==> src/rtl/spi_fetch_pkg.sv <==
// Shared types and constants for the SPI NOR flash instruction fetch engine.
package spi_fetch_pkg;
  typedef enum logic [1:0] {
    IDLE  = 2'd0,
    SHIFT = 2'd1,
    DONE  = 2'd2
  } fetch_state_t;

  localparam logic [7:0] SPI_READ_CMD    = 8'h03;
  localparam int         FETCH_BITS      = 64;
  localparam int         FETCH_DATA_BITS = 32;

  // Flash delivers the lowest-addressed byte first; the core wants it in bits [7:0].
  function automatic logic [31:0] bswap32(input logic [31:0] w);
    return {w[7:0], w[15:8], w[23:16], w[31:24]};
  endfunction
endpackage

==> src/rtl/spi_sclk_div.sv <==
// SCLK phase timer: strobes the end of each low and high half-period while enabled.
module spi_sclk_div #(
  parameter int CLK_DIV = 1
) (
  input  logic clk,
  input  logic rst_n,
  input  logic i_en,
  output logic o_rise,
  output logic o_fall
);
  localparam int              CW   = $clog2(CLK_DIV) + 1;
  localparam logic [CW-1:0]   LAST = CW'(CLK_DIV - 1);

  logic [CW-1:0] r_cnt;
  logic          r_high;
  logic          w_tick;

  assign w_tick = i_en && (r_cnt == LAST);
  assign o_rise = w_tick && !r_high;
  assign o_fall = w_tick && r_high;

  // Held cleared while disabled so every transfer starts with a full low phase.
  always_ff @(posedge clk) begin
    if (!rst_n || !i_en) begin
      r_cnt  <= '0;
      r_high <= 1'b0;
    end else if (w_tick) begin
      r_cnt  <= '0;
      r_high <= ~r_high;
    end else begin
      r_cnt  <= r_cnt + 1'b1;
    end
  end
endmodule

==> src/rtl/spi_flash_fetch.sv <==
// Fetches one little-endian 32-bit word from SPI NOR flash with a mode-0 READ command.
module spi_flash_fetch
  import spi_fetch_pkg::*;
#(
  parameter int         CLK_DIV  = 1,
  parameter logic [7:0] READ_CMD = SPI_READ_CMD
) (
  input  logic        clk,
  input  logic        rst_n,
  input  logic        start_fetch,
  input  logic [23:0] target_address,
  output logic [31:0] fetched_data,
  output logic        fetch_done,
  output logic        sclk,
  output logic        mosi,
  output logic        cs,
  input  logic        miso
);
  fetch_state_t r_state;
  logic [31:0]  r_tx;
  logic [31:0]  r_rx;
  logic [5:0]   r_bit;
  logic         r_sclk;
  logic         r_cs;
  logic         r_done;
  logic [31:0]  r_data;

  logic         w_div_en;
  logic         w_rise;
  logic         w_fall;
  logic         w_last;
  logic         w_data_bit;
  logic [31:0]  w_rx_next;

  assign w_div_en   = (r_state == SHIFT);
  assign w_last     = (r_bit == 6'(FETCH_BITS - 1));
  assign w_data_bit = (r_bit >= 6'(FETCH_BITS - FETCH_DATA_BITS));
  assign w_rx_next  = {r_rx[30:0], miso};

  spi_sclk_div #(.CLK_DIV(CLK_DIV)) u_div (
    .clk    (clk),
    .rst_n  (rst_n),
    .i_en   (w_div_en),
    .o_rise (w_rise),
    .o_fall (w_fall)
  );

  always_ff @(posedge clk) begin
    if (!rst_n) begin
      r_state <= IDLE;
      r_tx    <= '0;
      r_rx    <= '0;
      r_bit   <= '0;
      r_sclk  <= 1'b0;
      r_cs    <= 1'b1;
      r_done  <= 1'b0;
      r_data  <= '0;
    end else begin
      case (r_state)
        IDLE: if (start_fetch) begin
          r_state <= SHIFT;
          r_tx    <= {READ_CMD, target_address};
          r_rx    <= '0;
          r_bit   <= '0;
          r_cs    <= 1'b0;
          r_sclk  <= 1'b0;
        end
        SHIFT: begin
          if (w_rise) r_sclk <= 1'b1;
          // Zero fill means mosi naturally idles low once cmd+addr are out.
          if (w_fall) begin
            r_sclk <= 1'b0;
            r_tx   <= {r_tx[30:0], 1'b0};
            r_bit  <= r_bit + 1'b1;
            if (w_data_bit) r_rx <= w_rx_next;
            if (w_last) begin
              r_state <= DONE;
              r_data  <= bswap32(w_rx_next);
              r_done  <= 1'b1;
              r_cs    <= 1'b1;
            end
          end
        end
        DONE: if (!start_fetch) begin
          r_done  <= 1'b0;
          r_state <= IDLE;
        end
        default: r_state <= IDLE;
      endcase
    end
  end

  assign fetched_data = r_data;
  assign fetch_done   = r_done;
  assign sclk         = r_sclk;
  assign mosi         = r_tx[31];
  assign cs           = r_cs;
endmodule
==> config.mk <==
export PLATFORM = ihp-sg13g2
export DESIGN_NAME = spi_flash_fetch
export DESIGN_NICKNAME = d
export VERILOG_FILES = /design/src/rtl/spi_fetch_pkg.sv /design/src/rtl/spi_sclk_div.sv /design/src/rtl/spi_flash_fetch.sv
export SDC_FILE = /design/constraint.sdc
export NUM_CORES = 1
export LEC_CHECK = 0
export BUFFER_PORTS_ARGS = -buffer_cell sg13g2_buf_2
export CAP_MARGIN = 20
export CELL_PAD_IN_SITES_DETAIL_PLACEMENT = 0
export CELL_PAD_IN_SITES_GLOBAL_PLACEMENT = 1
export CORE_MARGIN = 20
export CORE_UTILIZATION = 47
export CTS_CLUSTER_DIAMETER = 80
export CTS_CLUSTER_SIZE = 6
export DETAILED_ROUTE_END_ITERATION = 12
export GPL_TIMING_DRIVEN = 0
export MAX_ROUTING_LAYER = Metal4
export PLACE_DENSITY = 0.88
export SLEW_MARGIN = 40
export SYNTH_ARGS = -nofsm -noshare
export SYNTH_HDL_FRONTEND = slang
export SYNTH_HIERARCHICAL = 1
export SYNTH_SLANG_ARGS = --single-unit
export TNS_END_PERCENT = 100
==> constraint.sdc <==
create_clock -name clk -period 1.7 [get_ports clk]
set_input_delay 0.17 -clock clk [delete_from_list [all_inputs] [get_ports clk]]
set_output_delay 0.17 -clock clk [all_outputs]
set_load 0.01 [all_outputs]
==> results of run 1 <==
==> power breakdown <==
group | total, mW | switching, mW | internal (mW)
Sequential | 3.49 | 0.0131 | 3.48
Combinational | 0.247 | 0.140 | 0.107
Clock | 1.32 | 0.597 | 0.718
==> cell families (layout without fill, tap and decap cells) <==
| logic type | count (synthesis) | in the layout | share of synthesized area |
|---|---|---|---|
| multiplexers | 23 | 23 | 0.0473 |
| buffers and inverters | 46 | 172 | 0.0419 |
| AO/OA/AOI/OAI | 116 | 116 | 0.130 |
| flip-flops | 108 | 108 | 0.599 |
| other | 3 | 109 | 0.00247 |
| AND/OR/NAND/NOR | 190 | 190 | 0.178 |
| XOR/XNOR | 1 | 1 | 0.00164 |
==> layer usage <==
metal | global-route usage | vias to the layer above | routed length [um]
Metal1 | - | 2084 | -
Metal2 | 0.183 | 1740 | 8800
Metal3 | 0.114 | 44 | 7100
Metal4 | 0 | 0 | 265
Metal5 | - | - | 0
==> stage by stage <==
stage               std cells  TNS, ns  hold slack, ns  cell area (um2)
finish                    719        0          0.0265            11000
global route              719   -0.186          0.0147            11000
CTS                       716        0         0.00505            10900
detailed placement        691   -29.24           0.286            10400
global placement          656   -14.27           0.278            10200
floorplan                 593        0           0.251             9600
==> worst reg2reg max path: cells and delay by family, from the launching register on <==
family / cells / stage delay [ns]
simple gates: 5 / 0.59
buf+inv: 7 / 0.61
flops: 1 / 0.17
compound gates: 1 / 0.07
==> registers in the layout, summed over array words and instances (netlist names) <==
signal	flops
cs	1
fetch_done	1
fetched_data	32
r_bit	6
r_rx	31
r_state	2
r_tx	32
sclk	1
u_div/r_cnt	1
u_div/r_high	1
==> worst min-delay path by stage <==
stage / startpoint / end / slack, ns / depth (start not counted)
after floorplan: rst_n / cs / 0.25 / 1
after detailed placement: sclk / sclk / 0.29 / 2
after global routing: rst_n / r_tx[24] / 0.01 / 3
after CTS: miso / fetched_data[24] / 0.005 / 3
final: rst_n / cs / 0.03 / 2
after global placement: sclk / sclk / 0.28 / 2
==> placed cells by master, fill, tap and decap left out, types with 2 or more instances in the layout <==
cell	Yosys	final
a21o_1	4	3
and2_1	2	2
inv_1	8	11
nor3_1	5	4
buf_8	3	21
buf_1	34	56
nand2b_1	56	56
a22oi_1	37	37
mux2_1	23	23
a21oi_1	67	63
buf_2	1	78
buf_4	0	4
dfrbpq_1	108	107
nand3_1	3	3
tiehi	2	108
nand2_1	59	58
o21ai_1	6	6
nor2b_1	5	5
nor2_1	50	49
nand3b_1	4	4
a21oi_2	0	4
a221oi_1	2	2
==> repair_timing <==
| item | 4_1_cts | 5_1_grt |
|---|---|---|
| pin swaps | 3 | 3 |
| endpoints found under the hold margin | 0 | 1 |
| hold buffers | 0 | 1 |
| gates resized for setup | 16 | 20 |
| endpoints found under the setup margin | 97 | 85 |
| setup buffers | 4 | 3 |
| cloned | 0 | 0 |
==> area by class of cell <==
cell class                 count  area share
sequential                   108       0.480
multi-input combinational    330       0.289
clock inverter                 4     0.00198
inverter                       8     0.00412
tie                          109      0.0718
clock buffer                  17      0.0356
timing repair buffer         106      0.0866
buffer                        37      0.0306
==> key figures, run 1 <==
Run status
  – Status: complete, but fails checks
  – Failing checks: max-fanout violations

Global routing
  – First-pass GRT wire length: approximately 26000 um
  – Vias in the first global route: around 4200
  – All-layer global routing usage: 0.100
  – Initial antenna violation count: 0
  – Congestion Overflow GR: 0
  – Largest net degree at the start of global routing: 17

Worst setup path
  – Critical R2R Capture: fetched_data[27]
  – CP Capture Type: register
  – Number of cells on the critical path: 13
  – WP buf/inv: 7
  – Crit-path cells: nand2b_1 > buf_8 > inv_2 > inv_1 > nor3_2 > nand3_1 > nor4_2 > buf_2 > buf_8 > buf_8 > buf_4 > nand2_1 > a21oi_2
  – Setup crit start: r_state[1]
  – Worst r2r src: r_state[1]
  – CP arrival: approximately 1.8 ns
  – Length in cells of the worst reg-to-reg path: 13
  – Crit path kind: register to register
  – Slowest CP cell: dfrbpq_1
  – Reg2reg setup slack: 0.13 ns
  – CP top delay family: buffers and inverters
  – Worst Setup Start Kind: register
  – CP peak stage delay: 0.17 ns
  – Crit path to: fetched_data[27]
  – CP required: 1.91 ns
  – Top cell by count, worst path: buf_8
  – Maximum fanout along the worst path: 8

Power
  – Leak pwr: 491 nW
  – Pwr Total: around 5 mW
  – Peak VDD IR: ~8000 uV
  – PD cells: 459 nW/um2

Timing
  – Fin crit share: 0.922
  – Worst-Margin Slew: 0.295 ns
  – Final hold vios: 0
  – Slew Limit Fails: 0
  – Clock Skew: 0.00266 ns
  – Max Freq: between 600 and 700 MHz
  – Period minus WS final: 1.57 ns
  – Final Setup Violations: 0
  – Final worst-path setup slack: 0.133 ns
  – RSZ-0062 raised after global routing: yes
  – Pins over their fanout limit: 1
  – Rel. slew slack: 0.882

CTS
  – H-tree Lvls: 4
  – Worst-skew pair later-pin latency: 0.34 ns
  – CTS tree: done
  – CTS sink cnt: 108
  – Clk buf depth: 2
  – Clock buffer count from CTS: 17
  – Root Buffer: buf_4
  – Worst-path clk slew: 0.04 ns

Synthesis
  – Post-Syn Area per Cell: 18.1 um2
  – Synth Flop Type: dfrbpq_1
  – Ys Warns: 4
  – Register area share after synthesis: 0.599
  – Synth Register Bits: between 100 and 150
  – Most common cell in the netlist: dfrbpq_1
  – Post-synth top cells: dfrbpq_1 (108), a21oi_1 (67), nand2_1 (59), nand2b_1 (56), nor2_1 (50)
  – Yosys top cell area share: 0.599
  – Mapped cell area: 8830 um2
  – Cell taking the most area after synthesis: dfrbpq_1
  – Count of cell types in the netlist: 28
  – Largest cells by area after synthesis: dfrbpq_1 (60%), a21oi_1 (6.9%), nand2b_1 (5.8%)
  – Post-Synthesis Cells: 487

Drt
  – Wirelength, routed: 16200 um
  – Iteration-0 DRC Markers: between 100 and 150
  – Post-route ant nets: 0
  – WL/cell: 22.5 um
  – Drt first pass iters: 4
  – Vias: 3868
  – DR DRC count: 0
  – Via density: 5.38

Layout
  – FILL cells: 959
  – Seq. cell area: ~5300 um2
  – Share of layout cells above drive strength 1: 0.159
  – Area taken by multi-input logic gates: 3180 um2
  – Area delta synth->final: 24.8%
  – Fin util: 0.609
  – # nets final: 745
  – Diode count: 0

Placement
  – IO Port Bufs: 63
  – Pre-CTS setup slack: -0.659 ns
  – Post-DP HPWL: around 13000 um
  – GPL Wtd Cong: 0.627

Die
  – Chip width: about 180 um
  – I/O Pins: 64
  – Die Y: 177 um
  – Core Box Area: roughly 18000 um2
  – Die Area: 31300 um2
  – FP Rows: 35
  – Initial Util: 0.488
  – Tapcell count: 0

Job
  – Max_cap viols: 0

Hold path
  – Hold crit path type: input pin to register
Power figures use the tool's default switching activity.
==> inputs of run 2 (changes only) <==
--- a/config.mk
+++ b/config.mk
@@ -16,7 +16,7 @@
 export DETAILED_ROUTE_END_ITERATION = 12
 export GPL_TIMING_DRIVEN = 0
 export MAX_ROUTING_LAYER = Metal4
-export PLACE_DENSITY = 0.88
+export PLACE_DENSITY_LB_ADDON = 0.1
 export SLEW_MARGIN = 40
 export SYNTH_ARGS = -nofsm -noshare
 export SYNTH_HDL_FRONTEND = slang
==> run 2 against run 1 <==
Against the previous run: the flow still finishes with violations (max-fanout violations); fmax grew 0.65%; flip-flop and latch count is the same; wire length is essentially flat; non-clock buffer count shrank 3; final area is essentially flat; sequential share of layout area is essentially flat; register-to-register slack is essentially flat; first-iteration DRC count grew 94%.
==> key figures, run 2 (same netlist as run 1, synthesis figures left out) <==
Run status
  – Status: complete, but fails checks
  – Failing checks: max-fanout violations

Die
  – Chip width: 177 um
  – Die Y: between 150 and 200 um
  – I/O Pins: 64
  – FP Rows: 35
  – Die Area: 31300 um2
  – Core Box Area: 18100 um2
  – Tapcell count: 0
  – Initial Util: 0.488

CTS
  – Clock buffer count from CTS: 17
  – Worst-skew pair later-pin latency: 0.34 ns
  – CTS tree: done
  – CTS sink cnt: ~110
  – Root Buffer: buf_4
  – H-tree Lvls: 4
  – Worst-path clk slew: 0.04 ns
  – Clk buf depth: 2

Layout
  – Commonest cells after routing, fill and taps aside: tiehi (108), dfrbpq_1 (107), buf_2 (77)
  – Share of layout cells above drive strength 1: 0.158
  – Commonest non-fill, non-tap cell in the layout: tiehi
  – # nets final: 742
  – Seq. cell area: 5290 um2
  – Area delta synth->final: 24.8%
  – Fin area: ~11000 um2
  – Diode count: 0
  – Area taken by multi-input logic gates: roughly 3200 um2
  – FILL cells: 991

Drt
  – Iteration-0 DRC Markers: 198
  – WL/cell: between 20 and 25 um
  – Via density: 5.31
  – Drt first pass iters: 4
  – Wirelength, routed: around 16000 um
  – Post-route ant nets: 0
  – Vias: 3805
  – DR DRC count: 0

Hold path
  – Hold Path Sink: cs
  – Hold crit path type: input pin to register
  – Hold path cells: 2
  – Hold Crit Start: rst_n

Placement
  – Dpl cell area: approximately 10000 um2
  – GPL Wtd Cong: 0.627
  – Post-DP HPWL: 12600 um
  – IO Port Bufs: 63
  – Pre-CTS setup slack: -0.740 ns

Job
  – Max_cap viols: 0

Worst setup path
  – Slowest CP cell: dfrbpq_1
  – Crit-path cells: nand2b_1 > buf_8 > inv_2 > inv_1 > nor3_2 > nand3_1 > buf_2 > nor2_2 > buf_1 > buf_1 > a22oi_1 > nor2_1
  – Length in cells of the worst reg-to-reg path: 12
  – CP Capture Type: register
  – CP required: 1.91 ns
  – Top cell by count, worst path: buf_1
  – Worst r2r src: r_state[1]
  – Worst Setup Start Kind: register
  – Reg2reg setup slack: about 0.14 ns
  – CP peak stage delay: 0.17 ns
  – Maximum fanout along the worst path: 8
  – Critical R2R Capture: r_rx[21]
  – CP arrival: 1.77 ns
  – Crit path kind: register to register

Power
  – Peak VDD IR: 8620 uV
  – PD cells: approximately 460 nW/um2
  – Leak pwr: 486 nW

Global routing
  – Congestion Overflow GR: 0
  – First-pass GRT wire length: 25500 um
  – All-layer global routing usage: 0.0982
  – Initial antenna violation count: 0
  – Largest net degree at the start of global routing: 17
  – Vias in the first global route: ~4100

Timing
  – Final hold vios: 0
  – Final Setup Violations: 0
  – Clock Skew: 0.00390 ns
  – Slew Limit Fails: 0
  – Final worst-path setup slack: 0.143 ns
  – Fin crit share: 0.916
  – Period minus WS final: 1.56 ns
  – Rel. slew slack: 0.893
  – Max Freq: 642 MHz
  – Pins over their fanout limit: 1
  – Worst-Margin Slew: 0.268 ns
[run 2: cell type report]
class / instances / area share
buffer: 36 / 0.0300
clock buffer: 17 / 0.0356
clock inverter: 4 / 0.00198
inverter: 8 / 0.00412
multi-input combinational: 330 / 0.288
sequential: 108 / 0.480
tie: 109 / 0.0718
timing repair buffer: 104 / 0.0881
[run 2: timing repair]
item                                   4_1_cts  5_1_grt
pin swaps                                    3        3
endpoints found under the hold margin        1        0
setup buffers                                4        1
setup endpoints to repair                   98       87
gates resized for setup                     18       21
hold buffers                                 1        0
[run 2: metrics by stage]
step / utilization / setup TNS, ns / hold slack (ns) / power, mW / cells
2_1_floorplan: - / 0 / 0.251 / 3.68 / 593
3_3_place_gp: 0.562 / -21.25 / 0.282 / 3.74 / 656
3_5_place_dp: 0.576 / -35.94 / 0.283 / 3.76 / 691
4_1_cts: 0.605 / 0 / 0.0234 / 5.09 / 716
5_1_grt: 0.609 / -0.00201 / 0.0125 / 5.20 / 716
6_report: 0.609 / 0 / 0.0344 / 5.06 / 716
[run 2: worst max path at each step]
stage | from | to
2_1_floorplan | r_state[1] | fetched_data[10]
3_3_place_gp | r_state[1] | fetched_data[14]
3_5_place_dp | r_state[0] | fetched_data[11]
4_1_cts | r_state[0] | r_rx[2]
5_1_grt | r_state[1] | r_rx[21]
6_report | r_state[1] | r_rx[21]
[run 2: worst max-delay path: cells and delay by family (launching register included)]
| kind | cells | cell delay [ns] |
|---|---|---|
| compound gates | 1 | 0.11 |
| buf+inv | 6 | 0.59 |
| flops | 1 | 0.17 |
| simple gates | 5 | 0.54 |
[run 2: per-layer routing]
layer   wire length (um)  global-route usage
Metal2              9290               0.184
Metal3              6750               0.107
Metal4               127            0.000874
Metal5                 0                   -
[run 2: report_power, final]
group,internal [mW],switching [mW]
Combinational,0.107,0.140
Clock,0.718,0.604
Sequential,3.48,0.0131
Total,4.30,0.757
==> inputs of run 3 (changes only) <==
--- a/config.mk
+++ b/config.mk
@@ -9,7 +9,6 @@
 export CAP_MARGIN = 20
 export CELL_PAD_IN_SITES_DETAIL_PLACEMENT = 0
 export CELL_PAD_IN_SITES_GLOBAL_PLACEMENT = 1
-export CORE_MARGIN = 20
 export CORE_UTILIZATION = 47
 export CTS_CLUSTER_DIAMETER = 80
 export CTS_CLUSTER_SIZE = 6
==> run 3 against run 2 <==
Against the previous run: the run still ends with max-fanout violations unresolved; power about the same; critical path depth up 2; flip-flop and latch count unchanged; register-to-register slack worse by 0.03 ns; first-iteration DRC count down 25%; cell count up 0.56%; hold slack worse by 0.0018 ns; clock skew up 0.0028 ns; fmax down 1.7%; via count up 1.4%; wire length up 1.4%; worst setup slack worse by 0.027 ns.
==> key figures, run 3 (same netlist as run 1, synthesis figures left out) <==
Power
  – Logic gate share of total power: 0.049
  – PD cells: 455 nW/um2
  – Pwr Total: 5.06 mW
  – Clock share of power: 0.261
  – NetSw: ~760 uW
  – Switching part of the total power: 0.150
  – Part of the power in registers: 0.690
  – Leak pwr: 482 nW
  – Int Pwr: 4.30 mW
  – Peak VDD IR: 8000 uV

CTS
  – Clk buf depth: 2
  – Worst-path clk slew: approximately 0.04 ns
  – H-tree Lvls: 4
  – CTS sink cnt: between 100 and 150
  – CTS tree: done
  – Clock buffer count from CTS: 17
  – Worst-skew pair later-pin latency: 0.34 ns
  – Root Buffer: buf_4

Timing
  – Max Freq: 631 MHz
  – RSZ-0062 raised after global routing: yes
  – WHS: 0.0326 ns
  – Rel. slew slack: 0.855
  – Final hold vios: 0
  – Pins over their fanout limit: 1
  – Final worst-path setup slack: 0.115 ns
  – Slew Limit Fails: 0
  – Clock Skew: between 0.006 and 0.007 ns
  – Final Setup Violations: 0
  – Fin crit share: 0.932
  – Period minus WS final: 1.58 ns
  – Worst-Margin Slew: 0.365 ns

Placement
  – Post-DP HPWL: 12700 um
  – GPL Wtd Cong: 0.597
  – Pre-CTS setup slack: -0.686 ns
  – IO Port Bufs: 63

Die
  – Die Area: 29600 um2
  – Initial Util: 0.490
  – I/O Pins: 64
  – Die Y: 172 um
  – Chip width: 172 um
  – Core Box Area: 18000 um2
  – Tapcell count: 0
  – FP Rows: 35

Run status
  – Status: complete, but fails checks
  – Failing checks: max-fanout violations

Global routing
  – Vias in the first global route: 4038
  – All-layer global routing usage: 0.105
  – Initial antenna violation count: 0
  – Congestion Overflow GR: 0
  – Largest net degree at the start of global routing: 17
  – First-pass GRT wire length: 25900 um

Layout
  – Diode count: 0
  – Share of layout cells above drive strength 1: 0.172
  – Commonest non-fill, non-tap cell in the layout: tiehi
  – # nets final: between 700 and 800
  – FILL cells: 968
  – Area delta synth->final: 26.0%
  – Commonest cells after routing, fill and taps aside: tiehi (108), dfrbpq_1 (107), buf_2 (74)

Worst setup path
  – Worst Setup Start Kind: register
  – Crit path kind: register to register
  – CP arrival: 1.80 ns
  – Maximum fanout along the worst path: 8
  – CP Capture Type: register
  – CP required: 1.91 ns
  – Worst r2r src: r_state[1]
  – Setup crit start: r_state[1]

Hold path
  – Hold Crit Start: rst_n
  – Hold crit path type: input pin to register

Drt
  – DR DRC count: 0
  – Drt first pass iters: 4
  – Via density: 5.36
  – Vias: a little under 4000
  – Post-route ant nets: 0
  – WL/cell: 22.8 um
  – Wirelength, routed: approximately 16000 um
  – Iteration-0 DRC Markers: 148

Job
  – Max_cap viols: 0
## run 3: changes by cell type in the layout (fill, tap and decap cells not counted), sizes merged
cell and change:
buf +4
## run 3: what timing repair did
action                                  CTS  global route
hold buffers                              0             1
hold endpoints to repair                  0             1
endpoints found under the setup margin  100            87
cloned                                    0             0
resized for setup                        20            37
setup buffers                             7             3
pin swaps                                 3             5
## run 3: worst max-delay path, stage by stage, from the launching register on
cell and delay, ns:
dfrbpq_1 0.18, nand2b_1 0.10, buf_8 0.09, inv_2 0.04, inv_1 0.06, nor3_2 0.11, nand3_1 0.11, buf_2 0.11
nor4_2 0.13, buf_2 0.14, buf_8 0.09, buf_8 0.07, buf_4 0.10, nand2_1 0.08, a21oi_2 0.06
## run 3: final timing paths
| kind | cells past startpoint | slack [ns] | endpoint |
|---|---|---|---|
| hold reg to reg | 2 | 0.29 | sclk |
| hold / removal | 2 | 0.03 | cs |
| setup / recovery | 14 | 0.12 | fetched_data[6] |
| setup reg to reg | 14 | 0.12 | fetched_data[6] |
## run 3: metal layers
| metal | wire length, um | global-route usage |
|---|---|---|
| Metal5 | 0 | - |
| Metal2 | 9570 | 0.201 |
| Metal4 | 177 | 0.000460 |
| Metal3 | 6640 | 0.113 |
## run 3: final cells by class
cell class	count	area, um2	area share
tie cells	109	791	0.0711
plain buffers	36	341	0.0307
inverters	8	45.4	0.00408
clock buffers	17	392	0.0352
repair buffers	108	1030	0.0930
flip-flops and latches	108	5290	0.476
multi-input cells	330	3200	0.288
clock inverters	4	21.8	0.00196
## run 3: stage by stage
stage / util / setup TNS (ns) / cell area (um2) / cells
2_1_floorplan: - / 0 / 9600 / 593
3_3_place_gp: 0.564 / -17.46 / 10200 / 656
3_5_place_dp: 0.578 / -33.77 / 10400 / 691
4_1_cts: 0.607 / 0 / 10900 / 719
5_1_grt: 0.617 / -0.0552 / 11100 / 720
6_report: 0.617 / 0 / 11100 / 720
## run 3: power groups by stage
stage | Sequential [mW] | Clock [mW] | Combinational [mW]
floorplan | 3.53 | 0 | 0.157
global placement | 3.53 | 0 | 0.216
detailed placement | 3.53 | 0 | 0.234
CTS | 3.49 | 1.36 | 0.238
global route | 3.49 | 1.45 | 0.277
finish | 3.49 | 1.32 | 0.248
